### config.mk
export PLATFORM = ihp-sg13g2
export DESIGN_NAME = input_menu
export DESIGN_NICKNAME = d
export VERILOG_FILES = /design/src/rtl/input_menu.sv
export SDC_FILE = /design/constraint.sdc
export NUM_CORES = 1
export LEC_CHECK = 0
export ABC_AREA = 1
export BUFFER_PORTS_ARGS = -buffer_cell sg13g2_buf_1
export CAP_MARGIN = 20
export CORE_MARGIN = 18
export CORE_UTILIZATION = 57
export DETAILED_ROUTE_END_ITERATION = 8
export HOLD_SLACK_MARGIN = 0.06
export PLACE_DENSITY = 0.83
export RECOVER_POWER = 100
export SLEW_MARGIN = 30
export SYNTH_ARGS = -nofsm -noshare
export SYNTH_HDL_FRONTEND = slang
export SYNTH_SLANG_ARGS = --single-unit
### constraint.sdc
create_clock -name clk -period 1.51 [get_ports clk]
set_input_delay 0.302 -clock clk [delete_from_list [all_inputs] [get_ports clk]]
set_output_delay 0.302 -clock clk [all_outputs]
set_load 0.03 [all_outputs]
### src/rtl/input_menu.sv
// ---------------------------------------------------------------------------
// input_menu
//
// Purpose:
//   Button-driven data-entry front end for the 8-slot display path. A slot
//   cursor is walked with prev/next; the edit button loads the selected slot
//   into a draft that is then changed one hex nibble at a time. Commit writes
//   the draft back into the selected slot register. The eight slot registers
//   feed the selectable inputs of the output-selection menu.
//
// Ports:
//   clk       in   system clock, all logic on posedge
//   rst       in   synchronous reset, active-low
//   button    in   [3:0] debounced levels: [0] prev/dec, [1] next/inc,
//                  [2] edit/digit-advance, [3] commit
//   out0..7   out  [WIDTH-1:0] slot registers
//   position  out  [2:0] slot cursor
//   editing   out  1 while in the EDIT state
//   digit     out  [2:0] nibble index being edited, 0 = LSB nibble
//   draft     out  [WIDTH-1:0] working value shown while editing
//   wr_valid  out  one-cycle pulse on commit
//   wr_slot   out  [2:0] slot written, valid while wr_valid = 1
//
// Configuration:
//   INPUT_MENU_CANCEL_EN  when defined, edit+commit pressed in the same cycle
//                         while editing abandons the edit without writing.
//                         When undefined, that combination is a plain commit.
// ---------------------------------------------------------------------------
module input_menu #(
    parameter int WIDTH = 24
) (
    input  logic             clk,
    input  logic             rst,
    input  logic [3:0]       button,
    output logic [WIDTH-1:0] out0,
    output logic [WIDTH-1:0] out1,
    output logic [WIDTH-1:0] out2,
    output logic [WIDTH-1:0] out3,
    output logic [WIDTH-1:0] out4,
    output logic [WIDTH-1:0] out5,
    output logic [WIDTH-1:0] out6,
    output logic [WIDTH-1:0] out7,
    output logic [2:0]       position,
    output logic             editing,
    output logic [2:0]       digit,
    output logic [WIDTH-1:0] draft,
    output logic             wr_valid,
    output logic [2:0]       wr_slot
);

    localparam int NDIG = WIDTH / 4;

    typedef enum logic {
        BROWSE,
        EDIT
    } state_t;

    state_t           state_q, state_d;
    logic [3:0]       btn_q;
    logic [3:0]       btn_edge;
    logic [2:0]       position_q, position_d;
    logic [2:0]       digit_q, digit_d;
    logic [WIDTH-1:0] draft_q, draft_d;
    logic             wr_valid_q, wr_valid_d;
    logic [2:0]       wr_slot_q, wr_slot_d;
    logic [WIDTH-1:0] slot_q [8];
    logic [WIDTH-1:0] slot_d [8];

    // Next-state logic. Only rising edges act, so a held button never repeats.
    always_comb begin
        btn_edge   = button & ~btn_q;
        state_d    = state_q;
        position_d = position_q;
        digit_d    = digit_q;
        draft_d    = draft_q;
        wr_valid_d = 1'b0;
        wr_slot_d  = wr_slot_q;
        slot_d     = slot_q;

        case (state_q)
            BROWSE: begin
                // Entering edit wins over a cursor move in the same cycle.
                if (btn_edge[2]) begin
                    state_d = EDIT;
                    draft_d = slot_q[position_q];
                    digit_d = 3'd0;
                end else if (btn_edge[0] && !btn_edge[1]) begin
                    position_d = position_q - 3'd1;
                end else if (btn_edge[1] && !btn_edge[0]) begin
                    position_d = position_q + 3'd1;
                end
            end

            EDIT: begin
`ifdef INPUT_MENU_CANCEL_EN
                if (btn_edge[3] && btn_edge[2]) begin
                    state_d = BROWSE;
                end else
`endif
                if (btn_edge[3]) begin
                    slot_d[position_q] = draft_q;
                    wr_valid_d         = 1'b1;
                    wr_slot_d          = position_q;
                    state_d            = BROWSE;
                end else if (btn_edge[2]) begin
                    if (digit_q == 3'(NDIG - 1)) begin
                        digit_d = 3'd0;
                    end else begin
                        digit_d = digit_q + 3'd1;
                    end
                end else if (btn_edge[0] != btn_edge[1]) begin
                    // Each nibble wraps on its own; no carry or borrow leaks
                    // into the neighbouring nibble.
                    for (int i = 0; i < NDIG; i++) begin
                        if (digit_q == 3'(i)) begin
                            if (btn_edge[0]) begin
                                draft_d[4*i +: 4] = draft_q[4*i +: 4] - 4'd1;
                            end else begin
                                draft_d[4*i +: 4] = draft_q[4*i +: 4] + 4'd1;
                            end
                        end
                    end
                end
            end

            default: state_d = BROWSE;
        endcase
    end

    // State registers. btn_q resets to all-ones so buttons held through
    // reset must be released and pressed again before they act.
    always_ff @(posedge clk) begin
        if (!rst) begin
            state_q    <= BROWSE;
            btn_q      <= 4'b1111;
            position_q <= 3'd0;
            digit_q    <= 3'd0;
            draft_q    <= '0;
            wr_valid_q <= 1'b0;
            wr_slot_q  <= 3'd0;
            for (int i = 0; i < 8; i++) begin
                slot_q[i] <= '0;
            end
        end else begin
            state_q    <= state_d;
            btn_q      <= button;
            position_q <= position_d;
            digit_q    <= digit_d;
            draft_q    <= draft_d;
            wr_valid_q <= wr_valid_d;
            wr_slot_q  <= wr_slot_d;
            for (int i = 0; i < 8; i++) begin
                slot_q[i] <= slot_d[i];
            end
        end
    end

    assign out0     = slot_q[0];
    assign out1     = slot_q[1];
    assign out2     = slot_q[2];
    assign out3     = slot_q[3];
    assign out4     = slot_q[4];
    assign out5     = slot_q[5];
    assign out6     = slot_q[6];
    assign out7     = slot_q[7];
    assign position = position_q;
    assign editing  = (state_q == EDIT);
    assign digit    = digit_q;
    assign draft    = draft_q;
    assign wr_valid = wr_valid_q;
    assign wr_slot  = wr_slot_q;

endmodule

### Word-level counts from Yosys, hierarchy flattened

Index checks and enable logic that the tools add are counted.

* $add $sub $neg: 15
* $mul: 0
* divide/modulo/power cells: 0
* $lt $le $gt $ge: 2
* eq/ne operators: 17
* shifts and indexed selects: 0
* multiplexer cells: 34
* bitwise operators: 5
* reductions and logical operators: 17

Operator list (number)
* 192-bit bitwise mux: 1
* 24-bit 2-to-1 mux: 7
* 24-bit binary-select mux with 3-bit select: 1
* 24-bit demux with 3-bit select: 1
* 4-bit 2-to-1 mux: 12
* 24-bit one-hot mux with 2 select lines: 1
* 5-bit AND reduction: 6
* 4-bit by 1-bit adder with 4-bit output (second input constant): 6
* 4-bit by 1-bit subtractor with 4-bit output (second input constant): 6
* 3-bit 2-to-1 mux: 6
* 2-bit by 1-bit inequality test with 1-bit output (second input constant): 8
* 3-bit by 1-bit adder with 3-bit output (second input constant): 2
* 3-bit by 2-bit == test with 1-bit output (second input constant): 2
* 3-bit == test (second input constant): 2
* 2-bit inequality test (second input constant): 3
* 3-bit one-hot mux with 2 select lines: 1
* 3-bit AND reduction: 2
* 4-bit bitwise AND: 1
* 4-bit greater-or-equal comparator (second input constant): 1
* 4-bit by 1-bit less-than comparator with 1-bit output (second input constant): 1
* 3-bit NOT with 4-bit output: 1
* 4-bit NOT: 1
* 2-bit AND reduction: 2
* 3-bit by 1-bit == test with 1-bit output (second input constant): 1
* 9 further kinds: 15

* register bits: 231
* bits in latches: 0
* bits in writable memories: 0
* bits in read-only memories: 0
* input port bits: 6
* output and inout bits: 227
* logic and storage cells: 110
* memories: 0

### Logic depth before layout (Yosys ltp)

Gate-level depths: netlist (run 1).

* depth after elaboration: 8
* gate-level depth with buffers: 12
* gate-level depth less buffers: 11

### Least setup slack after synthesis (run 1)

Ideal clock, no wire load.

* path type: register -> register
* start point: reg position_q[1] (netlist: position[1])
* end point: reg draft_q[18] (netlist: draft[18])
* library setup time: 0.124 ns
* arrival: 1.108 ns
* required time: 1.386 ns
* setup slack: 0.278 ns
* stages on the path, launching flop included: 11
* path buffers: 2
* period minus slack after synthesis: 1.232 ns
* path through: dfrbpq_1 -> inv_1 -> nor2_1 -> nand2_1 -> buf_2 -> buf_2 -> o21ai_1 -> nor2_1 -> nand3_1 -> a21oi_1 -> a21oi_1

* longest elaborated chain between the ends: 6

RTL lines
* start, declared: line 61 `logic [2:0] position_q, position_d;`
* start signal, assigned: line 147 `position_q <= position_d;`
* 3-bit NOT with 4-bit output (implied by the code): line 85 `draft_d = slot_q[position_q];`
* 24-bit binary-select mux with 3-bit select: line 85
* 24-bit 2-to-1 mux (implied by the code) (2 in series): line 85
* 24-bit 2-to-1 mux: line 83 `if (btn_edge[2]) begin`
* 24-bit one-hot mux with 2 select lines: line 80 `case (state_q)`
* end signal, assigned: line 149 `draft_q <= draft_d;`
* end, declared: line 63 `logic [WIDTH-1:0] draft_q, draft_d;`

Every way passes these cells. The select of a mux whose other input is x is not followed.
A chain may end at the register's enable or synchronous reset.

### Final worst setup path (run 1)

* start point: reg position_q[2] (netlist: position[2])
* end point: reg draft_q[16] (netlist: draft[16])

Same word-level chain as after synthesis.

==> summary.txt, run 1 <==
Setup path
  – Crit-path max FO: 7
  – FF-to-FF End: draft[16]
  – CP Capture Type: register
  – Startpoint Class: register
  – Setup CP Type: reg -> reg
  – CP required: ~1.7 ns
  – R2r startpoint: position[2]
  – CP arrival: roughly 1.6 ns
  – Setup slack, reg-to-reg: 0.08 ns
  – Reg2Reg Depth: 9

Yosys
  – Yosys warning count: 1
  – Main combinational cell family by area after synthesis: compound AO/OA/AOI/OAI gates
  – Netlist cell types: 28
  – Top cell type's share of synthesized area: 52.40%
  – Synth area leader: dfrbpq_1
  – Post-synthesis register bit count: about 230
  – Mux share of post-synthesis cell area: 0%
  – Mapped Cells: around 1.5k
  – Post-Syn Area: about 0.022 mm^2
  – Post-synthesis compound-gate area fraction: a little under a quarter
  – Syn_area_per_cell: around 15 um^2
  – Sequential share of the synthesized area: 52.40%
  – Synth top area cells: dfrbpq_1, o21ai_1, a21oi_1
  – Simple-Gate Fraction of Synth Area: about an eighth
  – XOR/XNOR share of the synthesized area: ~1.2%

Placed design
  – Placed Cells incl. Taps: 2026
  – Port Buffer Count: between 200 and 250
  – HPWL Detailed: between 40 and 50 mm
  – Pre-CTS setup slack: -0.01257 ns
  – Routability cong.: 0.5708

Detailed routing
  – Routed length on Metal2: ~29 mm
  – Antenna-violating nets left: 0
  – Metal3 WL: 24.44 mm
  – Wirelength per Cell: between 20 and 30 um
  – Drt pass-1 iters: 5
  – Via count: 12.34k
  – Vias per inst: slightly below 6
  – WL final: roughly 59 mm
  – Initial drt markers: between 1k and 1.5k
  – Metal4 routed WL: ~5.6 mm
  – DRC viols: 0

Status
  – Status: complete, no violations

Die
  – Row count: 51
  – IO Pins: approximately 230
  – Initial Util: between 50% and 60%
  – Die extent in y: between 200 and 250 um
  – Tap cells: 0
  – Chip width: ~230 um
  – Core Area: roughly 0.037 mm^2
  – DIE AREA: about 0.053 mm^2

GRT
  – Largest net degree at the start of global routing: 9
  – Metal3 Use GR: about 21%
  – Grt total ovfl: 0
  – Global-route wire length before repair: ~87 mm
  – Gr busiest metal: Metal2
  – Total global-route track usage: ~14%
  – Vias in the first global route: between 10k and 15k
  – Number of antenna violations at the first check in global routing: 0
  – Metal2 Use GR: a little under two fifths
  – GR Util Metal4: 1.536%

Timing
  – Crit share post-route: around 95%
  – Max-fanout violation count: 0
  – Setup Skew: 0.008335 ns
  – Setup TNS: 0 ns
  – Worst setup margin: 0.07832 ns
  – RSZ-0062 raised after global routing: yes
  – Setup violations, final: 0
  – Final Hold Viols: 0
  – Final min period: ~1.4 ns
  – Achievable frequency: approximately 700 MHz
  – Slew HR: ~87%
  – Worst Max-Slew Pin Slew: approximately 0.32 ns
  – Final Max Tran Viols: 0

Clock tree
  – Maximum clock path buffer count: 3
  – Clock latency on the worst-skew pair: 0.29 ns
  – Root Driver: buf_8
  – Cts hold-fix bufs: 0
  – CTS clk-pin slew, worst paths: ~0.02 ns
  – Clock sinks: about 230
  – CTS Buf Count: 38
  – CTS tree: built
  – Post-CTS setup buffer count: 0
  – Post_cts resized: 0
  – H-tree depth: 3

Cells and area
  – Fill count: ~1.8k
  – Final net count: about 2.1k
  – Core Util, Final: approximately three quarters
  – Share of layout cells above drive strength 1: roughly 7%
  – Layout Cells excl Fill: slightly above 2k
  – Layout area overhead: 27.06%
  – Diode count: 0

Power
  – Pwr dens: about 530 mW/mm^2
  – Peak supply drop: around 14000 uV
  – Leak pwr: approximately 780 nW

Min path
  – Cell count of the worst hold path: 3
  – Hold_sp: button[2]
  – Hold Path Sink: btn_q[2]
  – Hold Path Class: in -> reg

Flow run
  – Max capacitance violation total: 0
## how the worst max path moves through the flow
stage	startpoint	to	slack, ns	cells past startpoint
floorplan	position[1]	draft[18]	0.28	10
global route	position[0]	draft[18]	-0.008	10
finish	position[2]	draft[16]	0.08	9
detailed placement	button[3]	out6[7]	-0.01	9
global placement	button[3]	out5[16]	0.05	9
CTS	position[2]	draft[15]	0.04	11
## final cells by class
cell class / count / area (um^2) / share of cell area (%)
Tie cell: 231 / 1677 / 6.109
Multi-Input combinational cell: 882 / 7833 / 28.54
Clock inverter: 1 / 5.443 / 0.01983
Clock buffer: 41 / 1664 / 6.063
Timing Repair Buffer: 446 / 3634 / 13.24
Sequential cell: 231 / 11320 / 41.24
Inverter: 236 / 1312 / 4.780
## placed cells by master (no fill, tap or decap), drive strengths merged
cell / instances
o21ai: 258
nor3: 27
nor2b: 7
dfrbpq: 231
nand4: 11
a221oi: 9
and2: 4
nor4: 4
a21oi: 250
nand3: 32
a21o: 1
tiehi: 231
xor2: 1
nand2b: 4
nor2: 118
buf: 487
xnor2: 17
nand2: 128
a22oi: 10
inv: 237
and3: 1
## synthesized netlist by cell type
master and number:
nand4_1 11, a221oi_1 9, xor2_1 1, o21ai_1 258, nand2b_1 4, tiehi 1
nor2_1 118, a22oi_1 10, a21o_1 1, nand3_1 32, buf_2 31, nand2_1 118
buf_1 57, nor4_1 4, buf_4 31, inv_2 9, nor3_2 3, nor3_1 24
and2_1 4, xnor2_1 17, nor2b_1 7, and3_1 1, nand2_2 10, a21oi_2 1
inv_1 225, dfrbpq_1 231, a21oi_1 249, inv_4 2
## power breakdown
part	total [mW]	switching (mW)	internal, mW
Clock	5.36	1.85	3.51
Sequential	8.44	0.0664	8.38
Combinational	0.837	0.619	0.218
Total	14.6	2.54	12.1
## metal layers
layer | share of wire, % | vias up
Metal5 | 0.20 | -
Metal4 | 9.4 | 11
Metal3 | 41 | 740
Metal2 | 49 | 5633
Metal1 | - | 5955
## critical path, cell delays in order (launching register included)
cell      delay (ns)
dfrbpq_2        0.24
buf_2           0.12
nor3_1          0.05
buf_2           0.15
buf_2           0.14
a22oi_1         0.11
nor2b_1         0.14
nand3_1         0.19
nand2_1         0.09
a21oi_1         0.07
## cells by family after synthesis
| logic type | count (synthesis) |
|---|---|
| AOI/OAI and AO/OA | 528 |
| xor gates and xnor gates | 18 |
| buffers and inverters | 355 |
| DFF | 231 |
| other | 1 |
| and+or+nand+nor | 336 |
## stage by stage
stage	hold WS, ns	area [um^2]	power (mW)
floorplan	0.3262	23270	9.027
global placement	0.2753	25760	9.288
detailed placement	0.2882	25760	9.314
CTS	0.1591	27420	14.61
global route	0.1690	27440	14.93
finish	0.1782	27440	14.64
## flip-flops by register name, summed over array words and instances, names as in the netlist, 4 cells and up
register / flops
draft: 24
out0: 24
out1: 24
out2: 24
out3: 24
out4: 24
out5: 24
out6: 24
out7: 24
btn_q: 4
(Power assumes the default switching activity.)
==> run 2, diff against run 1 <==
--- a/config.mk
+++ b/config.mk
@@ -11,6 +11,7 @@
 export CORE_MARGIN = 18
 export CORE_UTILIZATION = 57
 export DETAILED_ROUTE_END_ITERATION = 8
+export GPL_TIMING_DRIVEN = 0
 export HOLD_SLACK_MARGIN = 0.06
 export PLACE_DENSITY = 0.83
 export RECOVER_POWER = 100
==> summary.txt, run 2 (same netlist as run 1, synthesis figures left out) <==
Die
  – IO Pins: approximately 230
  – Row count: 51
  – Core Area: 0.03748 mm^2
  – Chip width: between 200 and 250 um
  – Die extent in y: 230.7 um
  – Tap cells: 0
  – Initial Util: 57.63%
  – DIE AREA: about 0.053 mm^2

Clock tree
  – CTS clk-pin slew, worst paths: around 0.03 ns
  – Cts hold-fix bufs: 0
  – H-tree depth: 3
  – CTS Buf Count: 38
  – Clock sinks: roughly 230
  – Root Driver: buf_8
  – Clock latency on the worst-skew pair: between 0.2 and 0.3 ns
  – CTS tree: built
  – Maximum clock path buffer count: 3

Placed design
  – Pre-CTS setup slack: -0.7440 ns
  – Post-Place Cell Area: approximately 0.026 mm^2
  – Port Buffer Count: 231
  – HPWL Detailed: 56.94 mm
  – Placed Cells incl. Taps: 2045
  – Routability cong.: roughly 0.57

Power
  – Pwr dens: approximately 520 mW/mm^2
  – Leak pwr: 761.8 nW
  – Tot Pwr: 14.86 mW
  – Peak supply drop: around 11000 uV

Setup path
  – Crit-path cells: buf_8 > inv_4 > nor2_2 > nand2_2 > buf_8 > inv_4 > buf_8 > nand2_2 > buf_4 > buf_4 > buf_4 > buf_8 > a21oi_1
  – Most used cell, CP: buf_8
  – Startpoint Class: register
  – Crit-path max cell delay: ~0.21 ns
  – CP required: between 1.5 and 2 ns
  – Crit-path max FO: 8
  – Buffers & Inverters on Critical Path: 9
  – CP top delay family: buffers and inverters
  – Critical path depth: 13
  – CP arrival: approximately 1.6 ns
  – Setup CP Type: reg -> reg
  – CP Capture Type: register
  – Slowest cell on the critical path: dfrbpq_2
  – Reg2Reg Depth: 13

Timing
  – WHS: about 0.18 ns
  – Setup TNS: 0 ns
  – Slew HR: 86.91%
  – Worst setup margin: between 0.03 and 0.04 ns
  – Crit share post-route: a little over nine tenths
  – Worst Max-Slew Pin Slew: about 0.33 ns
  – Achievable frequency: a little under 700 MHz
  – Setup violations, final: 0
  – Setup Skew: 0.008725 ns
  – Final Hold Viols: 0
  – Max-fanout violation count: 0
  – Final min period: about 1.5 ns
  – Final Max Tran Viols: 0

Status
  – Status: complete, no violations

GRT
  – Vias in the first global route: 12.31k
  – Number of antenna violations at the first check in global routing: 0
  – Total global-route track usage: between 15 and 20%
  – Largest net degree at the start of global routing: 9
  – Global-route wire length before repair: 100.8 mm
  – Grt total ovfl: 0

Detailed routing
  – Metal4 routed WL: around 9.7 mm
  – Drt pass-1 iters: 5
  – WL final: 71.73 mm
  – DRC viols: 0
  – Routed length on Metal2: 29.69 mm
  – Metal3 WL: between 30 and 40 mm
  – Initial drt markers: 1392
  – Antenna-violating nets left: 0
  – Wirelength per Cell: 34.16 um
  – Via count: 13.23k
  – Vias per inst: between 6 and 7

Cells and area
  – Most frequent cells in the layout: buf_1, o21ai_1, a21oi_1
  – Commonest non-fill, non-tap cell in the layout: buf_1
  – Diode count: 0
  – Share of layout cells above drive strength 1: approximately a tenth
  – Fill count: around 1.6k
  – Layout area overhead: 31.03%
  – Core Util, Final: between 70% and 80%
  – Final net count: ~2.1k
  – Post-route cell area: approximately 0.028 mm^2
  – Layout Cells excl Fill: about 2.1k

Flow run
  – Max capacitance violation total: 0

Min path
  – Cell count of the worst hold path: 3
  – Hold Path Class: in -> reg
run 2: worst paths after layout:
| path | start | end | slack [ns] |
|---|---|---|---|
| worst min register to register | wr_slot[2] | wr_slot[2] | 0.29 |
| worst max register to register | position[0] | out5[16] | 0.04 |
| worst max-delay path | position[0] | out5[16] | 0.04 |
| worst min-delay path | button[0] | btn_q[0] | 0.18 |
run 2: routing by layer:
layer,track usage [%],part of all wire [%]
Metal3,27.28,44
Metal4,2.804,14
Metal2,39.99,41
Metal5,0,0.58
run 2: what timing repair did:
item / in CTS / in global routing
pin swaps: 10 / 14
setup buffers: 13 / 3
setup endpoints to repair: 218 / 162
gates cloned: 0 / 0
gates resized for setup: 110 / 57
run 2: report_power, final:
group	switching, mW	total (mW)	internal (mW)
sequential	0.0414	8.42	8.38
combinational	0.749	1.03	0.279
clock	1.89	5.41	3.51
run 2: final cells by class:
| type | instances | area [um^2] | area share (%) |
|---|---|---|---|
| Buffer | 116 | 1221 | 4.315 |
| Multi-Input combinational cell | 882 | 7958 | 28.12 |
| Inverter | 236 | 1337 | 4.725 |
| Sequential cell | 231 | 11320 | 40.01 |
| Timing Repair Buffer | 362 | 3117 | 11.01 |
| Clock buffer | 41 | 1664 | 5.879 |
| Clock inverter | 1 | 5.443 | 0.01923 |
| Tie cell | 231 | 1677 | 5.924 |
run 2: tightest hold or removal path: stages:
cell,delay [ns]
buf_1,0.06
inv_1,0.04
nand2_1,0.04
==> run 3, diff against run 2 <==
--- a/config.mk
+++ b/config.mk
@@ -14,7 +14,6 @@
 export GPL_TIMING_DRIVEN = 0
 export HOLD_SLACK_MARGIN = 0.06
 export PLACE_DENSITY = 0.83
-export RECOVER_POWER = 100
 export SLEW_MARGIN = 30
 export SYNTH_ARGS = -nofsm -noshare
 export SYNTH_HDL_FRONTEND = slang
==> summary.txt, run 3 (same netlist as run 1, synthesis figures left out) <==
Status
  – Status: complete, no violations

Cells and area
  – Commonest non-fill, non-tap cell in the layout: buf_1
  – Diode count: 0
  – Layout area overhead: 31.03%
  – Post-route cell area: around 0.028 mm^2
  – Final net count: 2104
  – Layout Cells excl Fill: 2100
  – Most frequent cells in the layout: buf_1, o21ai_1, a21oi_1
  – Share of layout cells above drive strength 1: between 10% and 20%

Timing
  – Setup Skew: between 0.008 and 0.009 ns
  – Achievable frequency: about 680 MHz
  – Final min period: around 1.5 ns
  – Slew HR: 86.91%
  – Max-fanout violation count: 0
  – WHS: about 0.18 ns
  – Final Max Tran Viols: 0
  – Setup violations, final: 0
  – Setup TNS: 0 ns
  – Crit share post-route: between 90% and 100%
  – Worst Max-Slew Pin Slew: between 0.3 and 0.4 ns
  – Final Hold Viols: 0

GRT
  – Largest net degree at the start of global routing: 9
  – Global-route wire length before repair: approximately 100 mm
  – Total global-route track usage: approximately 17%
  – Grt total ovfl: 0
  – Vias in the first global route: approximately 12k
  – Number of antenna violations at the first check in global routing: 0

Power
  – Psw: between 2 and 3 mW
  – Peak supply drop: about 11000 uV
  – P_int: 12.17 mW
  – Switching share of power: a little under a fifth
  – Pwr dens: 524.9 mW/mm^2
  – Part of the power in registers: a little under three fifths
  – Comb power frac: ~6.9%
  – Leak pwr: roughly 760 nW
  – Clock network power share: a little over a third

Setup path
  – Startpoint Class: register
  – CP arrival: 1.63 ns
  – Crit-path max FO: 8
  – CP required: about 1.7 ns
  – Setup CP Type: reg -> reg
  – CP Capture Type: register

Die
  – DIE AREA: 0.05320 mm^2
  – IO Pins: ~230
  – Tap cells: 0
  – Row count: slightly above 50
  – Chip width: ~230 um
  – Core Area: around 0.037 mm^2
  – Die extent in y: between 200 and 250 um
  – Initial Util: about 58%

Detailed routing
  – Drt pass-1 iters: 5
  – DRC viols: 0
  – Wirelength per Cell: 34.16 um
  – Initial drt markers: around 1.4k
  – Vias per inst: between 6 and 7
  – Antenna-violating nets left: 0
  – WL final: roughly 72 mm
  – Via count: 13.24k

Clock tree
  – CTS Buf Count: 38
  – Maximum clock path buffer count: 3
  – Clock latency on the worst-skew pair: between 0.2 and 0.3 ns
  – Cts hold-fix bufs: 0
  – CTS clk-pin slew, worst paths: roughly 0.030 ns
  – Clock sinks: between 200 and 250
  – Root Driver: buf_8
  – CTS tree: built
  – H-tree depth: 3

Placed design
  – Placed Cells incl. Taps: 2045
  – Port Buffer Count: approximately 230
  – HPWL Detailed: 56.94 mm
  – Post-Place Cell Area: between 0.02 and 0.03 mm^2
  – Routability cong.: around 0.57

Min path
  – Hold Path Class: in -> reg

Flow run
  – Max capacitance violation total: 0
[run 3: cell counts in the layout (fill, tap and decap cells not counted)]
No cell type changed its count.
[run 3: worst paths after layout]
kind               start    endpoint  slack (ns)  depth (start not counted)
max reg2reg  position[0]    out5[16]        0.04                         13
min            button[0]    btn_q[0]        0.18                          3
min reg2reg   wr_slot[2]  wr_slot[2]        0.29                          2
max          position[0]    out5[16]        0.04                         13
[run 3: worst max-delay path, stage by stage, from the launching register on]
cell and delay, ns:
dfrbpq_2 0.21, buf_8 0.10, inv_4 0.05, nor2_2 0.10, nand2_2 0.08, buf_8 0.10, inv_4 0.05, buf_8 0.10
nand2_2 0.07, buf_4 0.10, buf_4 0.10, buf_4 0.10, buf_8 0.09, a21oi_1 0.10
[run 3: final cells by class]
type | instances | area (um^2)
buffer | 116 | 1221
clock buffer | 41 | 1664
clock inverter | 1 | 5.443
fill | 1630 | 9175
inverter | 236 | 1337
multi-input combinational | 882 | 7958
sequential | 231 | 11320
tie | 231 | 1677
timing repair buffer | 362 | 3117
[run 3: per-stage QoR]
step           worst slack (ns)  utilization [%]  total power, mW
4_1_cts               0.0007042            74.65            14.73
6_report                0.03683            75.52            14.86
5_1_grt                -0.03764            75.52            15.11
2_1_floorplan            0.2780                -            9.027
3_3_place_gp            -0.1386            66.56            9.287
3_5_place_dp            -0.7440            68.79            9.380
[run 3: power groups by stage]
| stage | Combinational [mW] | Clock (mW) | Sequential (mW) |
|---|---|---|---|
| floorplan | 0.493 | 0 | 8.53 |
| global placement | 0.807 | 0 | 8.48 |
| detailed placement | 0.898 | 0 | 8.48 |
| CTS | 0.946 | 5.36 | 8.42 |
| global route | 1.10 | 5.59 | 8.42 |
| finish | 1.03 | 5.41 | 8.42 |
[run 3: routing by layer]
layer / track usage [%] / wire length, um / up-vias
Metal3: 27.28 / 31890 / 1097
Metal5: 0 / 413 / -
Metal1: - / - / 6032
Metal4: 2.804 / 9744 / 49
Metal2: 39.99 / 29680 / 6057
[run 3: what timing repair did]
| item | CTS | global route |
|---|---|---|
| gates resized for setup | 110 | 57 |
| setup buffers | 13 | 3 |
| pin swaps | 10 | 14 |
| endpoints found under the setup margin | 218 | 162 |
